### config.mk
export PLATFORM = ihp-sg13g2
export DESIGN_NAME = host_mem_arbiter
export DESIGN_NICKNAME = d
export VERILOG_FILES = /design/src/rtl/host_mem_arbiter.sv
export SDC_FILE = /design/constraint.sdc
export NUM_CORES = 1
export LEC_CHECK = 0
export ABC_AREA = 1
export BUFFER_PORTS_ARGS = -buffer_cell sg13g2_buf_2
export CORE_UTILIZATION = 47
export CTS_CLUSTER_SIZE = 5
export DETAILED_ROUTE_END_ITERATION = 8
export PLACE_DENSITY = 0.9
export RECOVER_POWER = 50
export SKIP_CTS_REPAIR_TIMING = 1
export SYNTH_ARGS = -nofsm -noshare
export SYNTH_HDL_FRONTEND = slang
export SYNTH_SLANG_ARGS = --single-unit
### constraint.sdc
create_clock -name clk_i -period 5.3 [get_ports clk_i]
set_input_delay 1.06 -clock clk_i [delete_from_list [all_inputs] [get_ports clk_i]]
set_output_delay 1.06 -clock clk_i [all_outputs]
set_load 0.05 [all_outputs]
### src/rtl/host_mem_arbiter.sv
// Round-robin arbiter that shares one OBI host memory port between NUM_REQ requesters.
// Define HOST_ARB_FIXED_PRIO_EN to build a fixed-priority arbiter instead (lowest index wins).
//
// state   | meaning
// --------+-----------------------------------------------------------------
// ST_IDLE | arbitrate among req_i each cycle while the ID FIFO has room
// ST_HOLD | memory stalled the last winner; keep presenting sel_q until gnt
module host_mem_arbiter #(
    parameter int NUM_REQ         = 4,
    parameter int ADDR_W          = 32,
    parameter int DATA_W          = 32,
    parameter int MAX_OUTSTANDING = 2
) (
    input  logic                         clk_i,
    input  logic                         rst_i,
    input  logic [NUM_REQ-1:0]           req_i,
    input  logic [NUM_REQ-1:0]           we_i,
    input  logic [NUM_REQ*DATA_W/8-1:0]  be_i,
    input  logic [NUM_REQ*ADDR_W-1:0]    addr_i,
    input  logic [NUM_REQ*DATA_W-1:0]    wdata_i,
    output logic [NUM_REQ-1:0]           gnt_o,
    output logic [NUM_REQ-1:0]           rvalid_o,
    output logic [DATA_W-1:0]            rdata_o,
    output logic                         mem_req_o,
    output logic                         mem_we_o,
    output logic [DATA_W/8-1:0]          mem_be_o,
    output logic [ADDR_W-1:0]            mem_addr_o,
    output logic [DATA_W-1:0]            mem_wdata_o,
    input  logic                         mem_gnt_i,
    input  logic                         mem_rvalid_i,
    input  logic [DATA_W-1:0]            mem_rdata_i,
    output logic                         err_o
);

    localparam int BE_W  = DATA_W / 8;
    localparam int SEL_W = $clog2(NUM_REQ);
    localparam int PTR_W = (MAX_OUTSTANDING > 1) ? $clog2(MAX_OUTSTANDING) : 1;
    localparam int CNT_W = $clog2(MAX_OUTSTANDING + 1);
    localparam logic [NUM_REQ-1:0] ONE_HOT0 = NUM_REQ'(1);

    typedef enum logic {
        ST_IDLE = 1'b0,
        ST_HOLD = 1'b1
    } state_e;

    state_e             state_q, state_d;
    logic [SEL_W-1:0]   sel_q, sel_d;
    logic [SEL_W-1:0]   fifo_q [MAX_OUTSTANDING];
    logic [SEL_W-1:0]   fifo_d [MAX_OUTSTANDING];
    logic [PTR_W-1:0]   wr_ptr_q, wr_ptr_d;
    logic [PTR_W-1:0]   rd_ptr_q, rd_ptr_d;
    logic [CNT_W-1:0]   cnt_q, cnt_d;
`ifndef HOST_ARB_FIXED_PRIO_EN
    logic [SEL_W-1:0]   rr_ptr_q, rr_ptr_d;
`endif

    logic [SEL_W-1:0]   winner;
    logic [SEL_W-1:0]   mux_sel;
    logic [SEL_W-1:0]   head;
    logic               can_issue;
    logic               issue;
    logic               grant;
    logic               pop;

    function automatic logic [PTR_W-1:0] ptr_inc(input logic [PTR_W-1:0] p);
        return (p == PTR_W'(MAX_OUTSTANDING - 1)) ? '0 : p + 1'b1;
    endfunction

`ifdef HOST_ARB_FIXED_PRIO_EN
    always_comb begin : fixed_arb
        logic [SEL_W-1:0] cand;
        winner = '0;
        cand   = '0;
        for (int i = NUM_REQ - 1; i >= 0; i--) begin
            cand = SEL_W'(i);
            if (req_i[cand]) begin
                winner = cand;
            end
        end
    end
`else
    // First requester at or after rr_ptr_q, wrapping modulo NUM_REQ.
    always_comb begin : rr_arb
        int               idx;
        logic             found;
        logic [SEL_W-1:0] cand;
        winner = '0;
        found  = 1'b0;
        idx    = 0;
        cand   = '0;
        for (int k = 0; k < NUM_REQ; k++) begin
            idx = int'(rr_ptr_q) + k;
            if (idx >= NUM_REQ) begin
                idx = idx - NUM_REQ;
            end
            cand = SEL_W'(idx);
            if (!found && req_i[cand]) begin
                winner = cand;
                found  = 1'b1;
            end
        end
    end
`endif

    // Issue is gated on the registered count only, so a same-cycle pop never
    // creates a combinational path from mem_rvalid_i to mem_req_o.
    always_comb begin
        can_issue = (cnt_q < CNT_W'(MAX_OUTSTANDING));
        mux_sel   = winner;
        issue     = 1'b0;
        if (state_q == ST_HOLD) begin
            mux_sel = sel_q;
            issue   = 1'b1;
        end else begin
            issue = can_issue && (|req_i);
        end
        if (rst_i) begin
            issue = 1'b0;
        end
        grant = issue && mem_gnt_i;
        head  = fifo_q[rd_ptr_q];
        pop   = mem_rvalid_i && (cnt_q != '0) && !rst_i;
    end

    always_comb begin
        mem_req_o   = issue;
        mem_we_o    = 1'b0;
        mem_be_o    = '0;
        mem_addr_o  = '0;
        mem_wdata_o = '0;
        if (!rst_i) begin
            mem_we_o    = we_i[mux_sel];
            mem_be_o    = be_i[int'(mux_sel)*BE_W +: BE_W];
            mem_addr_o  = addr_i[int'(mux_sel)*ADDR_W +: ADDR_W];
            mem_wdata_o = wdata_i[int'(mux_sel)*DATA_W +: DATA_W];
        end
        gnt_o    = grant ? (ONE_HOT0 << mux_sel) : '0;
        rvalid_o = pop ? (ONE_HOT0 << head) : '0;
        err_o    = mem_rvalid_i && (cnt_q == '0) && !rst_i;
    end

    assign rdata_o = mem_rdata_i;

    always_comb begin
        state_d  = state_q;
        sel_d    = sel_q;
        wr_ptr_d = wr_ptr_q;
        rd_ptr_d = rd_ptr_q;
        cnt_d    = cnt_q;
        fifo_d   = fifo_q;
`ifndef HOST_ARB_FIXED_PRIO_EN
        rr_ptr_d = rr_ptr_q;
`endif
        case (state_q)
            ST_IDLE: begin
                if (issue && !mem_gnt_i) begin
                    state_d = ST_HOLD;
                    sel_d   = winner;
                end
            end
            ST_HOLD: begin
                if (grant) begin
                    state_d = ST_IDLE;
                end
            end
            default: state_d = ST_IDLE;
        endcase

        if (grant) begin
            fifo_d[wr_ptr_q] = mux_sel;
            wr_ptr_d         = ptr_inc(wr_ptr_q);
`ifndef HOST_ARB_FIXED_PRIO_EN
            rr_ptr_d = (mux_sel == SEL_W'(NUM_REQ - 1)) ? '0 : mux_sel + 1'b1;
`endif
        end
        if (pop) begin
            rd_ptr_d = ptr_inc(rd_ptr_q);
        end
        case ({grant, pop})
            2'b10:   cnt_d = cnt_q + 1'b1;
            2'b01:   cnt_d = cnt_q - 1'b1;
            default: cnt_d = cnt_q;
        endcase
    end

    always_ff @(posedge clk_i) begin
        if (rst_i) begin
            state_q  <= ST_IDLE;
            sel_q    <= '0;
            wr_ptr_q <= '0;
            rd_ptr_q <= '0;
            cnt_q    <= '0;
            fifo_q   <= '{default: '0};
`ifndef HOST_ARB_FIXED_PRIO_EN
            rr_ptr_q <= '0;
`endif
        end else begin
            state_q  <= state_d;
            sel_q    <= sel_d;
            wr_ptr_q <= wr_ptr_d;
            rd_ptr_q <= rd_ptr_d;
            cnt_q    <= cnt_d;
            fifo_q   <= fifo_d;
`ifndef HOST_ARB_FIXED_PRIO_EN
            rr_ptr_q <= rr_ptr_d;
`endif
        end
    end

endmodule
## After elaboration in Yosys (flattened, before gate mapping)

Cells that the tools add are included.

| operators by class | value |
|---|---|
| $lt $le $gt $ge | 13 |
| eq/ne operators | 3 |
| bitwise gates (word level) | 3 |
| shift-type cells | 5 |
| reduce and logical (&&, ||, !) cells | 21 |
| add/sub/neg operators | 12 |
| muxes and demuxes | 43 |

Operators by type and width:

| cell | number |
|---|---|
| $shiftx 128x8->32 | 2 |
| $mux 32 | 2 |
| $mux 2 | 14 |
| $shiftx 16x5->4 | 1 |
| $lt 2x3->1 const B | 5 |
| $mux 1 | 15 |
| $mux 4 | 3 |
| $logic_and 1x1->1 | 11 |
| $bmux 1 s2 | 5 |
| $sub 2x1->2 const B | 5 |
| $ge 3x3->1 const B | 3 |
| $shl 1x2->4 const A | 2 |
| $add 2x2->3 const B | 2 |
| $logic_not 1->1 | 5 |
| $add 2x1->2 const B | 2 |
| $bwmux 4 | 1 |
| $eq 2x2->1 const B | 2 |
| $ge 2x2->1 const B | 2 |
| $not 1->2 | 2 |
| $pmux 2 s2 | 1 |
| $reduce_bool 2->1 | 2 |
| $reduce_or 4->1 | 1 |
| $add 2x1->3 const B | 1 |
| $ge 2x3->1 const B | 1 |
| 9 further kinds | 10 |

| storage, ports and cells | value |
|---|---|
| output and inout port bits | 111 |
| logic and storage cells | 108 |
| flip-flop bits (word level) | 13 |

## Longest topological paths before layout

Gate-level depths: netlist of the first run.

| logic depth | value |
|---|---|
| word-level depth | 18 |
| gate-level depth with buffers | 18 |
| mapped depth without buffers | 15 |

## Worst setup path after synthesis of the first run

OpenSTA, ideal clock, no wires.

| timing | value |
|---|---|
| path type | input-to-output |
| from | input port req_i[2] |
| to | output port gnt_o[3] |
| slack | 1.881 ns |
| arrival | 2.359 ns |
| data required time | 4.240 ns |
| stages | 12 |
| path buffers | 3 |
| cell sequence | nand2_1 nand2_1 nand2_2 nand2_2 nor2_2 nand3_1 nand3_1 nand2_1 buf_8 buf_16 buf_8 nor3_1 |

| between the ends | value |
|---|---|
| cells in the longest elaborated chain, start to end | 15 |
| elaborated cells on any way between the ends | 29 |
| classes of those cells | shift: 1; mux: 19; reduce/logical: 9 |

RTL lines:

| what | RTL line | RTL |
|---|---|---|
| start, declared | 16 | `input logic [NUM_REQ-1:0] req_i,` |
| $bmux 1 s2 | 97 | `if (!found && req_i[cand]) begin` |
| $mux 1 (not written as such) | 97 |  |
| $mux 1 | 97 |  |
| $logic_not 1->1 | 97 |  |
| $logic_and 1x1->1 | 97 |  |
| $mux 1 | 97 |  |
| $logic_not 1->1 | 97 |  |
| $logic_and 1x1->1 | 97 |  |
| $mux 1 | 97 |  |
| $logic_not 1->1 | 97 |  |
| $logic_and 1x1->1 | 97 |  |
| $mux 2 | 97 |  |
| $mux 2 | 111 | `if (state_q == ST_HOLD) begin` |
| $shl 1x2->4 | 137 | `gnt_o = grant ? (ONE_HOT0 << mux_sel) : '0;` |
| $mux 4 * | 137 |  |
| end, declared | 21 | `output logic [NUM_REQ-1:0] gnt_o,` |

Mark *: on every way between the ends. The rest lies on a longest branch, timed or not. The select of a mux whose other input is x is not followed.

## Worst setup path after layout of the first run

| timing | value |
|---|---|
| from | input port req_i[3] |
| to | output port mem_addr_o[26] |

| between the ends | value |
|---|---|
| cells in the longest elaborated chain, start to end | 15 |
| elaborated cells on any way between the ends | 24 |
| classes of those cells | shift: 1; mux: 17; reduce/logical: 6 |

RTL lines:

| what | RTL line | RTL |
|---|---|---|
| $bmux 1 s2 | 97 |  |
| $mux 1 (not written as such) | 97 |  |
| $mux 1 | 97 |  |
| $logic_not 1->1 | 97 |  |
| $logic_and 1x1->1 | 97 |  |
| $mux 1 | 97 |  |
| $logic_not 1->1 | 97 |  |
| $logic_and 1x1->1 | 97 |  |
| $mux 1 | 97 |  |
| $logic_not 1->1 | 97 |  |
| $logic_and 1x1->1 | 97 |  |
| $mux 2 * | 97 |  |
| $mux 2 * | 111 |  |
| $shiftx 128x8->32 * | 134 | `mem_addr_o = addr_i[int'(mux_sel)*ADDR_W +: ADDR_W];` |
| $mux 32 * | 131 | `if (!rst_i) begin` |
| end, declared | 27 | `output logic [ADDR_W-1:0] mem_addr_o,` |

Marks and branches as above.

==> results.cfg, run 1 <==
[power]
p_leak_nw = 438
power_frac_clock_pct = 3.9
p_sw_share_pct = 57.5
intPower_w = 0.000453
pwr-share-comb_pct = 82.4
p_seq_share_pct = 13.7
power.density_mw_per_mm2 = 101
netSwitchingPower_w = 0.000613
finalPower_w = 0.00107
peakVddDrop_v = 0.00194

[global_route]
grt_first_pass_wirelength_mm = 42.0
grt_usage_pct = 12.9
antenna_found_initial = 0
grt_pass1_vias = 6193
overflow = 0
grt_max_degree = 9

[worst_setup_path]
criticalPathCategory = input port to primary output
cp-start-kind = input port
critPathMaxStageDelay_ps = 190
crit_slowest_cell = buf_1
cp-end-kind = primary output
cp.buffers_inverters = 6
rrSetupSlack_ps = 3200
crit_chain = buf_1 > nand2_1 > nand2_1 > nand2_1 > nand2_1 > nor2_2 > nand3_1 > nand2_2 > nand2_2 > nand2_2 > buf_1 > buf_1 > buf_1 > buf_1 > nand3_1 > nand2_1 > nor2_1 > nor2b_2 > buf_2
path_delay_family = simple AND/OR/NAND/NOR gates
cp_max_fo = 8
cp.required_ps = 4240
critical_path_arrival_ps = 2980

[cts]
clock_latency_ps = 170
h-tree-depth = 1
cts_tree = done
clk_path_buf_depth = 2
numClockSinks = 13
cts_made_buffers = 3
clk_pin_slew_ps = 40
ctsRootBufferMaster = buf_4

[die]
rows = 34
start_util_pct = 48.2
core_area_mm2 = 0.0168
dieArea_mm2 = 0.0276
die_x_um = 166
dieHeight_um = 166
tap-cell-count = 0
ios = 427

[timing]
fmax_mhz = 248
rsz0062_at_grt = no
skew_ps = 1.67
slew_headroom_pct = 82.8
post-route-period-util_pct = 76.2
finalSetupTns_ps = 0
worstMarginPinSlew_ps = 432
fin_crit_ps = 4040
slew_violations = 0
finalSetupViolCount = 0
drv_fanout = 0
hold_viol = 0

[synthesis]
synth_top_area_cell = nand3_1
synth_xor_area_share_pct = 0.717
synth_top_area_share_pct = 31.4
yosys_most_used_dff = dfrbpq_1
syn_inst = 807
syn_area_mm2 = 0.00809
yosysWarnings = 1
synth_comb_area_leader = simple AND/OR/NAND/NOR gates
netlist_top_cells_area = nand3_1 31%, nand2_1 16%, buf_8 12%
yosysUniqueCellTypes = 26
synth-compound-area-share_pct = 2.80
ys_seq_elements = 13
synth.most_common_cell = nand3_1
synth_common_cells = 280 x nand3_1, 178 x nand2_1, 84 x nor2_1, 51 x nor2b_1
syn_area_per_cell_um2 = 10.0
yosysSeqAreaShare_pct = 7.87
yosys.area_share.simple_pct = 66.5
synth.area.mux_share_pct = 0

[route]
drt_iter0_markers = 414
routedWlPerCell_um = 23.7
wirelength_mm = 28.0
via_count = 6348
route.detailed.drc = 0
drt-pass1-iter-count = 4
drt.antenna.violating_nets = 0
via_per_inst = 5.38

[placement]
gp_congestion = 0.636
placed_cells = 1177
hpwl_mm = 24.9
placed_cell_area_mm2 = 0.0106
io_buffers = 362

[layout]
seqCellArea_um2 = 637
syn2layout_area_growth_pct = 30.6
fillCellCount = 1025
multi_input_area_mm2 = 0.00567
drive_gt1_share_pct = 32.0
final_cells = 1181
design_area_mm2 = 0.0106
layout.nets = 1498
utilization_pct = 63.0
diodes = 0

[status]
status = finished, final reports clean

[flow_run]
drv_cap = 0

[worst_hold_path]
min_path_type = flop to flop
## final timing paths
path,cells after the start,start,end
setup / recovery,19,req_i[3],mem_addr_o[26]
hold / removal,2,fifo_q[0],fifo_q[0]
setup reg to reg,18,rr_ptr_q[0],rr_ptr_q[1]
hold reg to reg,2,fifo_q[0],fifo_q[0]
## power groups by stage
stage               clock network, W  registers [W]  logic (W)
CTS                        0.0000423       0.000146   0.000876
global route               0.0000465       0.000146   0.000954
global placement                   0       0.000147   0.000860
floorplan                          0       0.000146   0.000798
detailed placement                 0       0.000147   0.000873
finish                     0.0000418       0.000146   0.000879
## layer usage
metal	wire, µm	vias to the layer above	track usage, %
Metal1	-	3361	-
Metal2	14300	2770	32.2
Metal3	12700	217	20.8
Metal4	1010	0	0.0655
Metal5	0	-	0
## worst register-to-register path, stage by stage (launching register included)
cell and delay [ps]:
dfrbpq_1 260, buf_1 180, inv_2 80, nand2_1 50, nand2_1 90, nor2_1 80
nor2_1 50, nand2_1 40, nand2b_1 70, nand2_2 40, nand3_1 80, nand2_1 130
buf_1 220, buf_1 200, buf_1 160, nand3_1 120, nand2_1 60, nor2_1 40
nor2_2 40
## placed cells by master, fill, tap and decap left out, drive strengths merged
| cell | n |
|---|---|
| nand3b | 1 |
| xor2 | 2 |
| nor2 | 86 |
| nand2b | 5 |
| a21o | 1 |
| a21oi | 9 |
| buf | 469 |
| o21ai | 14 |
| nor2b | 69 |
| xnor2 | 2 |
| nand2 | 187 |
| nand3 | 280 |
| inv | 23 |
| dfrbpq | 13 |
| tiehi | 13 |
| nor3 | 5 |
| nor4 | 2 |
## sequential cells by signal, indices dropped and copies added (netlist names)
| name | flops |
|---|---|
| wr_ptr_q | 1 |
| rr_ptr_q | 2 |
| sel_q | 2 |
| rd_ptr_q | 1 |
| state_q | 1 |
| cnt_q | 2 |
| fifo_q | 4 |
## cells by family after synthesis
| kind of cell | count (synthesis) |
|---|---|
| compound gates | 24 |
| xor+xnor | 4 |
| buf+inv | 130 |
| flops | 13 |
| other cells | 1 |
| simple gates | 635 |
## area by class of cell
cell class              count  share of cell area (%)
repair buffers            466                    37.9
clock inverters             1                  0.0515
clock buffers               3                   0.412
tie cells                  13                   0.892
inverters                  22                    1.15
multi-input cells         663                    53.6
flip-flops and latches     13                    6.02
## stage by stage
step | hold slack [ps] | worst slack, ps
floorplan | 279 | 1880
global placement | 304 | 1350
detailed placement | 305 | 1290
CTS | 319 | 1290
global route | 341 | 1020
finish | 324 | 1260
Note: power is estimated with default switching activity, not from simulation.
==> run 2, diff against run 1 <==
--- a/config.mk
+++ b/config.mk
@@ -7,10 +7,10 @@
 export LEC_CHECK = 0
 export ABC_AREA = 1
 export BUFFER_PORTS_ARGS = -buffer_cell sg13g2_buf_2
-export CORE_UTILIZATION = 47
+export CORE_UTILIZATION = 39
 export CTS_CLUSTER_SIZE = 5
 export DETAILED_ROUTE_END_ITERATION = 8
-export PLACE_DENSITY = 0.9
+export PLACE_DENSITY = 0.8
 export RECOVER_POWER = 50
 export SKIP_CTS_REPAIR_TIMING = 1
 export SYNTH_ARGS = -nofsm -noshare
==> constraint.sdc (replaced) <==
create_clock -name clk_i -period 3.5 [get_ports clk_i]
set_input_delay 0.7 -clock clk_i [delete_from_list [all_inputs] [get_ports clk_i]]
set_output_delay 0.7 -clock clk_i [all_outputs]
set_load 0.05 [all_outputs]
==> run 2 against run 1 <==
Against the previous run:
- critical path depth shrank 2
- register-to-register slack worse by 1800 ps
- combinational power grew 55%
- power up 58%
- cell count up 1.4%
- utilization down 9.5 points
- global-route usage shrank 1.9 points
- clock power rose by 140%
- sequential power increased by 52%
- non-clock buffer count increased by 16
- die area increased by 16%
- sequential share of layout area shrank 0.093 points
- largest cell class unchanged
- largest power group unchanged
==> results.cfg, run 2 (synthesis results as in run 1) <==
[die]
rows = 37
ios = 427
core_area_mm2 = 0.0201
start_util_pct = 40.3
die_x_um = 179
dieArea_mm2 = 0.0321
tap-cell-count = 0
dieHeight_um = 179

[timing]
finalSetupViolCount = 0
slew_violations = 0
post-route-period-util_pct = 90.2
hold_ws_ps = 307
fin_crit_ps = 3160
worstMarginPinSlew_ps = 419
skew_ps = 0.817
finalSetupTns_ps = 0
rsz0062_at_grt = no
hold_viol = 0
drv_fanout = 0
slew_headroom_pct = 83.3
fmax_mhz = 317

[worst_setup_path]
cp_max_fo = 8
rr_startpoint = rr_ptr_q[0]
cp.required_ps = 2800
cp-end-kind = primary output
criticalPathCategory = input port to primary output
critical_path_arrival_ps = 2460
crit_start = req_i[2]
r2r_cells = 15
cp-start-kind = input port

[status]
status = finished, final reports clean

[global_route]
grt_pass1_vias = 6368
grt_usage_pct = 11.0
antenna_found_initial = 0
grt_max_degree = 9
grt_first_pass_wirelength_mm = 41.5
overflow = 0

[worst_hold_path]
holdPathStages = 2
min-delay-start = fifo_q[1]
min_path_type = flop to flop

[power]
netSwitchingPower_w = 0.000945
p_sw_share_pct = 56.1
p_seq_share_pct = 13.2
power_frac_clock_pct = 5.9
p_leak_nw = 627
pwr-share-comb_pct = 81.0
power.density_mw_per_mm2 = 157
finalPower_w = 0.00168
intPower_w = 0.000738
peakVddDrop_v = 0.00227

[cts]
h-tree-depth = 1
cts_tree = done
clk_pin_slew_ps = 30
clock_latency_ps = 130
clk_path_buf_depth = 2
ctsRootBufferMaster = buf_8
numClockSinks = 13
cts_made_buffers = 3

[layout]
final_cells = 1197
top_register = fifo_q
layout_commonest_cell = buf_2
diodes = 0
layout.nets = 1514
largest_reg_flops = 4
final_cell_mix = 347 x buf_2, 280 x nand3_1, 181 x nand2_1
drive_gt1_share_pct = 31.8
fillCellCount = 1332
syn2layout_area_growth_pct = 32.7

[route]
wirelength_mm = 28.9
routedWlPerCell_um = 24.1
drt_iter0_markers = 435
drt-pass1-iter-count = 5
drt.antenna.violating_nets = 0
route.detailed.drc = 0
via_count = 6351
via_per_inst = 5.31

[flow_run]
drv_cap = 0

[placement]
hpwl_mm = 25.5
io_buffers = 362
gp_congestion = 0.624
placed_cells = 1193
-- run 2: power groups by stage --
stage | Sequential (W) | Clock, W | Combinational [W]
floorplan | 0.000221 | 0 | 0.00121
global placement | 0.000223 | 0 | 0.00134
detailed placement | 0.000223 | 0 | 0.00136
CTS | 0.000221 | 0.000102 | 0.00136
global route | 0.000223 | 0.000110 | 0.00148
finish | 0.000222 | 0.0000986 | 0.00136
-- run 2: final timing paths --
check	endpoint	slack [ps]
worst max register to register	rr_ptr_q[1]	1410
worst min register to register	fifo_q[1]	310
worst min-delay path	fifo_q[1]	310
worst max-delay path	mem_addr_o[4]	340
-- run 2: per-layer routing --
metal	vias to the layer above	GRT usage, %	wire length [µm]
Metal5	-	0	0
Metal4	0	0.169	809
Metal3	166	18.1	13300
Metal2	2783	26.8	14700
Metal1	3402	-	-
-- run 2: per-stage QoR --
step / instance area [µm²] / setup slack, ps / utilization [%]
floorplan: 8180 / 801 / -
global placement: 10700 / 522 / 53.4
detailed placement: 10700 / 476 / 53.4
CTS: 10800 / 472 / 53.7
global route: 10700 / 173 / 53.5
finish: 10700 / 343 / 53.5
-- run 2: area by class of cell --
cell class	count	area, µm²	area share [%]
multi-input combinational	663	5660	52.7
timing repair buffer	482	4150	38.7
sequential	13	637	5.93
inverter	22	122	1.13
tie	13	94.3	0.879
clock buffer	3	70.8	0.659
clock inverter	1	5.44	0.0507
-- run 2: critical path, cell delays in order --
cell     delay [ps]
buf_2            70
nand2_1          40
nand2_1         100
nand2_1          80
nand2_1         110
o21ai_1         120
nand2_1         100
nand3_1          50
nand2_1         250
buf_1           170
buf_1           120
buf_1           130
nand3_1          50
nand2_1         100
nor2_1           80
nor2b_1          40
buf_2           140
==> run 3, diff against run 2 <==
--- a/config.mk
+++ b/config.mk
@@ -6,7 +6,7 @@
 export NUM_CORES = 1
 export LEC_CHECK = 0
 export ABC_AREA = 1
-export BUFFER_PORTS_ARGS = -buffer_cell sg13g2_buf_2
+export BUFFER_PORTS_ARGS = -buffer_cell sg13g2_buf_1
 export CORE_UTILIZATION = 39
 export CTS_CLUSTER_SIZE = 5
 export DETAILED_ROUTE_END_ITERATION = 8
==> run 3 against run 2 <==
Against the previous run:
- sequential power barely moved
- register-to-register slack improved by 150 ps
- utilization is 2.7 points lower
- clock power is 0.4% higher
- cell area is 5.0% lower
- critical path type unchanged
- critical endpoint is now mem_be_o[1]
==> results.cfg, run 3 (synthesis results as in run 1) <==
[timing]
hold_viol = 0
rsz0062_at_grt = no
fin_crit_ps = 3190
post-route-period-util_pct = 91.2
finalSetupTns_ps = 0
slew_violations = 0
fmax_mhz = 313
drv_fanout = 0
skew_ps = 0.634
worstMarginPinSlew_ps = 384
slew_headroom_pct = 84.7
finalSetupViolCount = 0

[cts]
clk_pin_slew_ps = 30
h-tree-depth = 1
clock_latency_ps = 130
cts_made_buffers = 3
clk_path_buf_depth = 2
numClockSinks = 13
ctsRootBufferMaster = buf_8
cts_tree = done

[power]
peakVddDrop_v = 0.00434
p_sw_share_pct = 57.1
power.density_mw_per_mm2 = 161
netSwitchingPower_w = 0.000937
intPower_w = 0.000702
p_seq_share_pct = 13.5
power_frac_clock_pct = 6.0
pwr-share-comb_pct = 80.5
p_leak_nw = 646

[global_route]
grt_usage_pct = 10.9
grt_first_pass_wirelength_mm = 41.3
use_metal2_pct = 26.5
grt_pass1_vias = 6309
metal3_usage_pct = 17.8
overflow = 0
antenna_found_initial = 0
globalRoutemetal4Util_pct = 0.225
grt_busiest_layer = Metal2
grt_max_degree = 9

[placement]
gp_congestion = 0.632
placed_cells = 1192
hpwl_mm = 24.9
io_buffers = 362

[route]
drt_iter0_markers = 358
wirelength_mm = 27.9
drt.antenna.violating_nets = 0
via_per_inst = 5.40
route.detailed.drc = 0
dr_wl_metal3_mm = 13.0
via_count = 6458
routedWlPerCell_um = 23.3
dr_wl_metal4_um = 998
drt-pass1-iter-count = 5
wl_metal2_mm = 13.9

[worst_setup_path]
cp-start-kind = input port
rrSetupSlack_ps = 1560
cp.required_ps = 2800
cp_max_fo = 8
critical_path_arrival_ps = 2490
cp-end-kind = primary output
rr_startpoint = rr_ptr_q[0]
r2r-end = rr_ptr_q[1]
r2r_cells = 16
criticalPathCategory = input port to primary output

[layout]
layout.nets = 1513
fillCellCount = 1323
top_register = fifo_q
layout_commonest_cell = buf_1
drive_gt1_share_pct = 3.93
final_cell_mix = 463 x buf_1, 280 x nand3_1, 183 x nand2_1
largest_reg_flops = 4
syn2layout_area_growth_pct = 26.0
final_cells = 1196
diodes = 0

[flow_run]
drv_cap = 0

[die]
tap-cell-count = 0
dieHeight_um = 179
rows = 37
core_area_mm2 = 0.0201
die_x_um = 179
dieArea_mm2 = 0.0321
ios = 427
start_util_pct = 40.3

[worst_hold_path]
min_path_type = flop to flop
min-delay-start = fifo_q[1]
holdPathStages = 2
hold_end = fifo_q[1]

[status]
status = finished, final reports clean
-- run 3: metal layers --
| metal | vias to the layer above | share of wire (%) |
|---|---|---|
| Metal1 | 3394 | - |
| Metal5 | - | 0.047 |
| Metal2 | 2873 | 50 |
| Metal4 | 2 | 3.6 |
| Metal3 | 189 | 47 |
-- run 3: worst max-delay path: stages --
cell	delay [ps]
buf_1	80
nand2_1	50
nand2_1	100
nand2_1	90
nand2_2	90
o21ai_1	90
nand2_1	90
nand3_1	60
nand2_1	270
buf_8	170
buf_2	110
buf_1	150
nand3_1	60
nand2_1	60
nor2_1	90
nor2b_2	50
buf_1	180
-- run 3: cell type report --
class	instances	area, µm²	share of cell area [%]
repair buffers	481	3630	35.6
clock inverters	1	5.44	0.0534
flip-flops and latches	13	637	6.24
clock buffers	3	70.8	0.694
multi-input cells	663	5640	55.3
inverters	22	122	1.19
tie cells	13	94.3	0.925
-- run 3: stage by stage --
step                      setup WS [ps]  utilization, %  instance area (µm²)  total power (W)  hold WS (ps)
final                               308            50.8                10200          0.00164           323
after global routing                107            50.8                10200          0.00177           342
after CTS                           379            50.9                10200          0.00164           318
after detailed placement            383            50.6                10100          0.00153           309
after global placement              471            50.6                10100          0.00152           302
after floorplan                     801               -                 8180          0.00143           279
-- run 3: worst max path at each step --
stage	from	depth (start not counted)	slack (ps)	to
2_1_floorplan	req_i[2]	12	800	gnt_o[3]
3_3_place_gp	req_i[2]	16	470	mem_wdata_o[4]
3_5_place_dp	req_i[2]	17	380	mem_addr_o[4]
4_1_cts	req_i[2]	17	380	mem_addr_o[4]
5_1_grt	req_i[2]	18	110	mem_addr_o[8]
6_report	req_i[2]	17	310	mem_be_o[1]
-- run 3: power groups by stage --
stage	clock [W]	sequential [W]	combinational, W
floorplan	0	0.000221	0.00121
global placement	0	0.000223	0.00130
detailed placement	0	0.000223	0.00131
CTS	0.000101	0.000221	0.00132
global route	0.000108	0.000223	0.00144
finish	0.0000990	0.000221	0.00132
